<file path="src/rtl/qam_fs4_mixer.sv">
// fs/4 quadrature mixer: upconverts baseband I/Q to a real passband and downconverts a real channel back to I/Q.
// Define QAM_FS4_MIXER_SAT_EN to clamp negation/shift overflow; by default results wrap two's-complement.
module qam_fs4_mixer #(
   parameter int WIDTH     = 18,
   parameter int I_DELAY   = 1,
   parameter int TX_SHIFT  = 1,
   parameter int HOLD_MODE = 0
) (
   input  logic                    clk,
   input  logic                    reset,
   input  logic                    clear_accum,
   input  logic signed [WIDTH-1:0] tx_i,
   input  logic signed [WIDTH-1:0] tx_q,
   input  logic signed [WIDTH-1:0] rx_in,
   output logic signed [WIDTH-1:0] up_out,
   output logic signed [WIDTH-1:0] dn_i,
   output logic signed [WIDTH-1:0] dn_q,
   output logic                    dn_valid_i,
   output logic                    dn_valid_q,
   output logic [1:0]              phase
);

   // state | meaning
   // PH_0  | LO = +1 on I: up_out <- i_d,  dn_i <- +rx_in
   // PH_1  | LO = -1 on Q: up_out <- -tx_q, dn_q <- -rx_in
   // PH_2  | LO = -1 on I: up_out <- -i_d, dn_i <- -rx_in
   // PH_3  | LO = +1 on Q: up_out <- tx_q,  dn_q <- +rx_in
   typedef enum logic [1:0] {
      PH_0 = 2'd0,
      PH_1 = 2'd1,
      PH_2 = 2'd2,
      PH_3 = 2'd3
   } phase_t;

   phase_t state_q;
   phase_t state_d;

   logic                    restart;
   logic signed [WIDTH-1:0] i_d;
   logic signed [WIDTH-1:0] up_d;
   logic signed [WIDTH-1:0] dn_i_d;
   logic signed [WIDTH-1:0] dn_q_d;
   logic                    valid_i_d;
   logic                    valid_q_d;

   // Reset and clear have the same end state, so one restart term serves both.
   assign restart = reset | clear_accum;

`ifdef QAM_FS4_MIXER_SAT_EN
   localparam logic signed [WIDTH-1:0] MAX_VAL = {1'b0, {(WIDTH-1){1'b1}}};
   localparam logic signed [WIDTH-1:0] MIN_VAL = {1'b1, {(WIDTH-1){1'b0}}};
   localparam logic signed [WIDTH+1:0] MAX_EXT = {3'b000, {(WIDTH-1){1'b1}}};
   localparam logic signed [WIDTH+1:0] MIN_EXT = {3'b111, {(WIDTH-1){1'b0}}};

   function automatic logic signed [WIDTH-1:0] negate(input logic signed [WIDTH-1:0] x);
      return (x == MIN_VAL) ? MAX_VAL : -x;
   endfunction

   function automatic logic signed [WIDTH-1:0] shift_out(input logic signed [WIDTH-1:0] x);
      logic signed [WIDTH+1:0] ext;
      ext = {{2{x[WIDTH-1]}}, x};
      ext = ext <<< TX_SHIFT;
      if (ext > MAX_EXT)
         return MAX_VAL;
      else if (ext < MIN_EXT)
         return MIN_VAL;
      else
         return ext[WIDTH-1:0];
   endfunction
`else
   function automatic logic signed [WIDTH-1:0] negate(input logic signed [WIDTH-1:0] x);
      return -x;
   endfunction

   function automatic logic signed [WIDTH-1:0] shift_out(input logic signed [WIDTH-1:0] x);
      return x <<< TX_SHIFT;
   endfunction
`endif

   always_ff @(posedge clk) begin
      if (restart)
         state_q <= PH_0;
      else
         state_q <= state_d;
   end

   always_comb begin
      state_d = state_q;
      case (state_q)
         PH_0:    state_d = PH_1;
         PH_1:    state_d = PH_2;
         PH_2:    state_d = PH_3;
         PH_3:    state_d = PH_0;
         default: state_d = PH_0;
      endcase
   end

   assign phase = state_q;

   generate
      if (I_DELAY == 0) begin : g_no_dly
         assign i_d = tx_i;
      end else begin : g_dly
         logic signed [WIDTH-1:0] dly [I_DELAY];

         always_ff @(posedge clk) begin
            if (restart) begin
               for (int k = 0; k < I_DELAY; k++)
                  dly[k] <= '0;
            end else begin
               dly[0] <= tx_i;
               for (int k = 1; k < I_DELAY; k++)
                  dly[k] <= dly[k-1];
            end
         end

         assign i_d = dly[I_DELAY-1];
      end
   endgenerate

   always_comb begin
      up_d      = '0;
      dn_i_d    = (HOLD_MODE != 0) ? dn_i : '0;
      dn_q_d    = (HOLD_MODE != 0) ? dn_q : '0;
      valid_i_d = 1'b0;
      valid_q_d = 1'b0;
      case (state_q)
         PH_0: begin
            up_d      = shift_out(i_d);
            dn_i_d    = rx_in;
            valid_i_d = 1'b1;
         end
         PH_1: begin
            up_d      = shift_out(negate(tx_q));
            dn_q_d    = negate(rx_in);
            valid_q_d = 1'b1;
         end
         PH_2: begin
            up_d      = shift_out(negate(i_d));
            dn_i_d    = negate(rx_in);
            valid_i_d = 1'b1;
         end
         PH_3: begin
            up_d      = shift_out(tx_q);
            dn_q_d    = rx_in;
            valid_q_d = 1'b1;
         end
         default: ;
      endcase
   end

   always_ff @(posedge clk) begin
      if (restart) begin
         up_out     <= '0;
         dn_i       <= '0;
         dn_q       <= '0;
         dn_valid_i <= 1'b0;
         dn_valid_q <= 1'b0;
      end else begin
         up_out     <= up_d;
         dn_i       <= dn_i_d;
         dn_q       <= dn_q_d;
         dn_valid_i <= valid_i_d;
         dn_valid_q <= valid_q_d;
      end
   end

endmodule

</file>
<file path="config.mk">
export PLATFORM = asap7
export DESIGN_NAME = qam_fs4_mixer
export DESIGN_NICKNAME = d
export VERILOG_FILES = /design/src/rtl/qam_fs4_mixer.sv
export SDC_FILE = /design/constraint.sdc
export NUM_CORES = 1
export LEC_CHECK = 0
export ABC_AREA = 1
export BUFFER_PORTS_ARGS = -buffer_cell BUFx2_ASAP7_75t_R
export CORE_UTILIZATION = 55
export CORNER = WC
export DETAILED_ROUTE_END_ITERATION = 8
export PLACE_DENSITY = 0.8
export SLEW_MARGIN = 20
export SYNTH_ARGS = -nofsm -noshare
export SYNTH_HDL_FRONTEND = slang
export SYNTH_SLANG_ARGS = --single-unit
</file>
<file path="constraint.sdc">
# times in ps, capacitances in fF
create_clock -name clk -period 420 [get_ports clk]
set_clock_uncertainty 10 [all_clocks]
set_input_delay 105 -clock clk [delete_from_list [all_inputs] [get_ports clk]]
set_output_delay 105 -clock clk [all_outputs]
set_load 2 [all_outputs]
</file>
==> results of run 1 <==
worst min path at each step:
stage          slack (ps)              end             from
2_1_floorplan         100       up_out[10]  g_dly.dly[0][9]
3_3_place_gp          103       up_out[10]  g_dly.dly[0][9]
3_5_place_dp          103       up_out[10]  g_dly.dly[0][9]
4_1_cts                13  g_dly.dly[0][4]          tx_i[4]
5_1_grt                 5  g_dly.dly[0][2]          tx_i[2]
6_report               17  g_dly.dly[0][4]          tx_i[4]
kinds of logic after synthesis:
logic type	Yosys count
other cells	1
simple gates	196
compound gates	118
xor+xnor	14
buf+inv	124
flops	73
cells in the final DEF, fill, tap and decap left out, types with 12 or more instances in the layout:
cell type / count
AOI21x1: 48
BUFx2: 155
AND2x2: 55
INVx1: 98
AND3x1: 20
OA21x2: 12
OAI21x1: 15
AO22x1: 14
NOR2x1: 40
NAND2x1: 45
AO21x1: 23
DFFHQNx1: 72
metrics by stage:
stage / std cells / util (%) / worst slack, ps / cell area (sq um) / power, uW
5_1_grt: 748 / 67.5 / 0.422 / 75.2 / 341
2_1_floorplan: 526 / - / 42.2 / 62.3 / 227
3_5_place_dp: 724 / 65.6 / -5.87 / 73.1 / 248
4_1_cts: 742 / 66.9 / 0.467 / 74.6 / 330
3_3_place_gp: 724 / 65.6 / -1.72 / 73.1 / 246
6_report: 748 / 67.5 / 14.1 / 75.2 / 329
report_power, final:
part / leakage, uW / switching [uW] / internal (uW) / total (uW)
Sequential: 0.191 / 2.67 / 167 / 170
Clock: 0.0196 / 55.4 / 32.0 / 87.4
Combinational: 0.715 / 40.1 / 31.6 / 72.5
Total: 0.926 / 98.2 / 230 / 329
cell type report:
type	instances	area share, %
multi-input cells	328	46.0
flip-flops and latches	73	28.3
repair buffers	150	14.7
inverters	102	6.05
well taps	78	3.03
clock buffers	12	1.34
clock inverters	4	0.427
tie cells	1	0.0582
routing by layer:
metal | vias up | share of wire, % | GRT usage [%]
M1 | 1910 | - | -
M2 | 2298 | 37 | 19.1
M3 | 249 | 50 | 18.9
M4 | 74 | 8.2 | 3.23
M5 | 0 | 5.5 | 3.75
M6 | 0 | 0 | 0
M7 | - | 0 | 0
repair_timing:
| item | CTS | global route |
|---|---|---|
| gates resized for setup | 1 | 4 |
| setup buffers | 2 | 6 |
| setup endpoints to repair | 7 | 13 |
| pin swaps | 0 | 0 |
| cloned | 0 | 0 |
critical path: cells and delay by family, from the launching register on:
kind / cells / cell delay [ps]
AND/OR/NAND/NOR: 3 / 123
flip-flops: 1 / 123
AO/OA/AOI/OAI: 1 / 22
buffers and inverters: 2 / 106
registers in the layout (all words and copies together), names as in the netlist:
register    count
dn_i           18
dn_q           18
g_dly.dly      17
up_out         17
phase           2
dn_valid_q      1
==> flow_metrics.env, run 1 <==
export IMPL_wl_m3_microns=580
export IMPL_async_flop_share_pct=0
export IMPL_firstDrtPassIters=4
export IMPL_tightest_slew_ps=141
export IMPL_drt_initial_drc_count=83
export IMPL_cts_hold_buffers=0
export IMPL_fillCellCount=584
export IMPL_grt_pass1_vias=4370
export IMPL_vdd_drop_max_mv=2.34
export IMPL_cpPeakStageDelay_ps=123
export IMPL_grt_overflow_total=0
export IMPL_slew_violations=0
export IMPL_grt_pass1_wl_mm=1.93
export IMPL_clock_path_buffers=2
export IMPL_grt_max_degree=20
export IMPL_fp_coreArea_sq_um=111
export IMPL_end_kind="flop"
export IMPL_synth_comb_area_leader="simple AND/OR/NAND/NOR gates"
export IMPL_antenna_cells=0
export IMPL_timing_rr_start="phase[0]"
export IMPL_crit_end="dn_q[12]"
export IMPL_synth_top_flop_cell="DFFHQNx1"
export IMPL_multi_input_area_sq_um=34.6
export IMPL_power_density_nw_per_um2=4380
export IMPL_reg2reg_depth=6
export IMPL_clock_sinks=73
export IMPL_yosysMostFrequentCell="INVx1"
export IMPL_crit_top_cell="AND2x2"
export IMPL_hold_viol=0
export IMPL_gp_congestion=0.541
export IMPL_r2r_end="dn_q[12]"
export IMPL_synth_compound_area_share_pct=21.4
export IMPL_min_path_cells=2
export IMPL_die_y_microns=12.6
export IMPL_cts_buffers=9
export IMPL_synth_simple_area_share_pct=30.2
export IMPL_fp_row_count=39
export IMPL_setup_tns_ps=0
export IMPL_synth_common_cells="INVx1 (99), DFFHQNx1 (73), AND2x2 (55), AOI21x1 (48), NAND2x1 (46)"
export IMPL_hold_ws_ps=16.7
export IMPL_ant_nets=0
export IMPL_crit_slowest_cell="DFFHQNx2"
export IMPL_area_growth_pct=20.7
export IMPL_cts_tree="done"
export IMPL_die_w_microns=12.6
export IMPL_dpl_hpwl_microns=967
export IMPL_setup_violations=0
export IMPL_via_per_inst=6.06
export IMPL_cts_root_buf="BUFx2"
export IMPL_maxSlewHeadroom_pct=56.0
export IMPL_syn_area_sq_um=62.3
export IMPL_syn_inst=526
export IMPL_finalCritPeriodShare_pct=96.6
export IMPL_hp_class="in -> reg"
export IMPL_ys_warn_count=1
export IMPL_yosysSeqAreaShare_pct=34.2
export IMPL_crit_type="reg -> reg"
export IMPL_dr_total_vias=4531
export IMPL_postSynthAreaPerCell_sq_um=0.118
export IMPL_die_area_sq_um=160
export IMPL_dr_wl_m4_microns=96
export IMPL_synth_top_area_cell="DFFHQNx1"
export IMPL_start_util_pct=55.9
export IMPL_crit_start="phase[0]"
export IMPL_cp_arrival_ps=475
export IMPL_netlist_area_leader_share_pct=34.2
export IMPL_cp_max_fo=18
export IMPL_yosys_top_cells_area="DFFHQNx1 (34%), AOI21x1 (9.0%), AND2x2 (7.7%), INVx1 (7.0%), NAND2x1 (6.5%)"
export IMPL_io_buffers=111
export IMPL_p_leak_uw=0.926
export IMPL_synth_seq_cells=73
export IMPL_finalCriticalPeriod_ps=406
export IMPL_timing_fmax_mhz=2460
export IMPL_grtUsageTotal_pct=9.19
export IMPL_wl_per_cell_microns=1.57
export IMPL_rsz0062_at_grt="no"
export IMPL_htreeDepth=3
export IMPL_io_pins=115
export IMPL_wl_mm=1.17
export IMPL_synth_adder_area_share_pct=0
export IMPL_synthXorXnorAreaFrac_pct=3.70
export IMPL_status="finished, final reports clean"
export IMPL_wl_m2_microns=429
export IMPL_critPathLaunchType="flop"
export IMPL_drc=0
export IMPL_clk_latency_ps=99
export IMPL_ff_latch_area_sq_um=21.3
export IMPL_critPathRequiredTime_ps=489
export IMPL_crit_chain="BUFx2 > NOR2x1 > BUFx6f > AND2x2 > AO21x1 > AND2x2"
export IMPL_drive_above_1_share_pct=39.4
export IMPL_ys_types=33
export IMPL_synth_nets=583
export IMPL_maxCapViolCount=0
export IMPL_cts_reportedPaths_clkPinSlew_ps=57
export IMPL_nets=722
export IMPL_reg2reg_slack_ps=14
Power figures use the tool's default switching activity.
==> run 2, diff against run 1 <==
--- a/config.mk
+++ b/config.mk
@@ -16,2 +16,3 @@
 export SYNTH_HDL_FRONTEND = slang
 export SYNTH_SLANG_ARGS = --single-unit
+export TNS_END_PERCENT = 10
==> constraint.sdc (replaced) <==
# times in ps, capacitances in fF
create_clock -name clk -period 420 [get_ports clk]
set_clock_uncertainty 10 [all_clocks]
set_input_delay 42 -clock clk [delete_from_list [all_inputs] [get_ports clk]]
set_output_delay 42 -clock clk [all_outputs]
set_load 2 [all_outputs]
==> run 2 against run 1 <==
  * Clock power rose by 30%
  * Non-clock buffer count rose by 67
  * Hold slack got worse by 9.0 ps
  * Largest cell class unchanged
  * Largest power group unchanged
==> flow_metrics.env, run 2 (synthesized netlist as in run 1, its figures left out) <==
export IMPL_cts_root_buf="BUFx2"
export IMPL_dpl_hpwl_microns=963
export IMPL_timing_rr_start="phase[0]"
export IMPL_power_density_nw_per_um2=4530
export IMPL_htreeDepth=3
export IMPL_placed_area_sq_um=71.9
export IMPL_io_pins=115
export IMPL_tightest_slew_ps=197
export IMPL_p_clk_share_pct=31.2
export IMPL_end_kind="flop"
export IMPL_grtUsageTotal_pct=9.84
export IMPL_maxCapViolCount=0
export IMPL_hold_viol=0
export IMPL_final_util_pct=72.2
export IMPL_timing_fmax_mhz=2460
export IMPL_io_buffers=111
export IMPL_start_util_pct=55.9
export IMPL_netSwitchingPower_uw=102
export IMPL_grt_pass1_vias=4943
export IMPL_maxSlewHeadroom_pct=38.5
export IMPL_cts_tree="done"
export IMPL_fp_coreArea_sq_um=111
export IMPL_setup_tns_ps=0
export IMPL_setup_violations=0
export IMPL_wl_mm=1.29
export IMPL_gp_congestion=0.527
export IMPL_antenna_cells=0
export IMPL_fp_row_count=39
export IMPL_wl_m3_microns=676
export IMPL_die_y_microns=12.6
export IMPL_via_per_inst=5.98
export IMPL_cts_reportedPaths_clkPinSlew_ps=56
export IMPL_slew_violations=0
export IMPL_clock_path_buffers=2
export IMPL_ant_nets=0
export IMPL_die_w_microns=12.6
export IMPL_cp_arrival_ps=469
export IMPL_dr_wl_m4_microns=103
export IMPL_grt_pass1_wl_mm=2.08
export IMPL_vdd_drop_max_mv=2.89
export IMPL_rsz0062_at_grt="no"
export IMPL_critPathRequiredTime_ps=482
export IMPL_hold_start="tx_q[9]"
export IMPL_seqPwrFrac_pct=46.5
export IMPL_cp_max_fo=19
export IMPL_layout_cells_most_common_list="BUFx2 (220), INVx1 (99), DFFHQNx1 (72)"
export IMPL_area_growth_pct=29.2
export IMPL_status="finished, final reports clean"
export IMPL_grt_max_degree=20
export IMPL_crit_start="phase[0]"
export IMPL_critPathLaunchType="flop"
export IMPL_internal_power_uw=262
export IMPL_finalCritPeriodShare_pct=96.8
export IMPL_power_frac_comb_pct=22.3
export IMPL_hp_class="in -> reg"
export IMPL_drt_initial_drc_count=109
export IMPL_p_leak_uw=0.993
export IMPL_clock_sinks=73
export IMPL_finalInstanceArea_sq_um=80.5
export IMPL_nets=789
export IMPL_clk_latency_ps=97
export IMPL_wl_m2_microns=449
export IMPL_finalCriticalPeriod_ps=407
export IMPL_cts_buffers=9
export IMPL_drive_above_1_share_pct=44.8
export IMPL_grt_overflow_total=0
export IMPL_reg_top3="dn_i: 18 flops, dn_q: 18 flops"
export IMPL_wl_per_cell_microns=1.58
export IMPL_firstDrtPassIters=4
export IMPL_drc=0
export IMPL_dr_total_vias=4870
export IMPL_cts_setup_buffers=0
export IMPL_crit_type="reg -> reg"
export IMPL_layout_commonest_cell="BUFx2"
export IMPL_swShare_pct=27.9
export IMPL_die_area_sq_um=160
==> run 2: final timing paths <==
kind,slack [ps],depth (start not counted),to
worst max-delay path,13,5,up_out[3]
worst min-delay path,8,5,up_out[10]
worst max register to register,13,5,up_out[3]
worst min register to register,97,2,up_out[1]
==> run 2: power groups by stage <==
stage                     Clock (uW)  Combinational [uW]  Sequential [uW]
final                            114                81.3              170
after global routing             120                85.2              170
after CTS                        114                79.0              170
after detailed placement           0                69.3              177
after global placement             0                68.3              177
after floorplan                    0                51.1              176
==> run 2: repair_timing <==
item / in CTS / in global routing
setup endpoints to repair: 4 / 4
hold buffers: 79 / 12
endpoints found under the hold margin: 63 / 16
gates resized for setup: 1 / 2
==> run 2: routing by layer <==
metal	share of wire, %	vias up	track usage (%)
M1	-	2043	-
M2	35	2499	19.6
M3	52	257	21.4
M4	8.0	71	3.33
M5	4.6	0	3.47
M6	0	0	0
M7	0	-	0
==> run 2: worst max-delay path: stages, from the launching register on <==
cell,delay [ps]
DFFHQNx2,134
NOR2x1,32
BUFx2,88
AND3x1,62
AOI221x1,26
AOI21x1,25
==> run 2: cell type report <==
cell class	count	area (sq um)
clock inverters	2	0.146
clock buffers	14	1.68
multi-input cells	328	34.6
inverters	102	4.53
fillers	561	31.0
repair buffers	217	15.9
tie cells	1	0.0437
flip-flops and latches	73	21.3
well taps	78	2.27
==> run 2: through the flow <==
step	hold WS (ps)	std cells	setup WS, ps	total power [uW]
floorplan	37.0	526	52.9	227
global placement	68.7	708	16.1	245
detailed placement	68.9	708	6.90	246
CTS	1.07	803	14.2	363
global route	0.160	815	7.21	375
finish	7.72	815	13.2	365
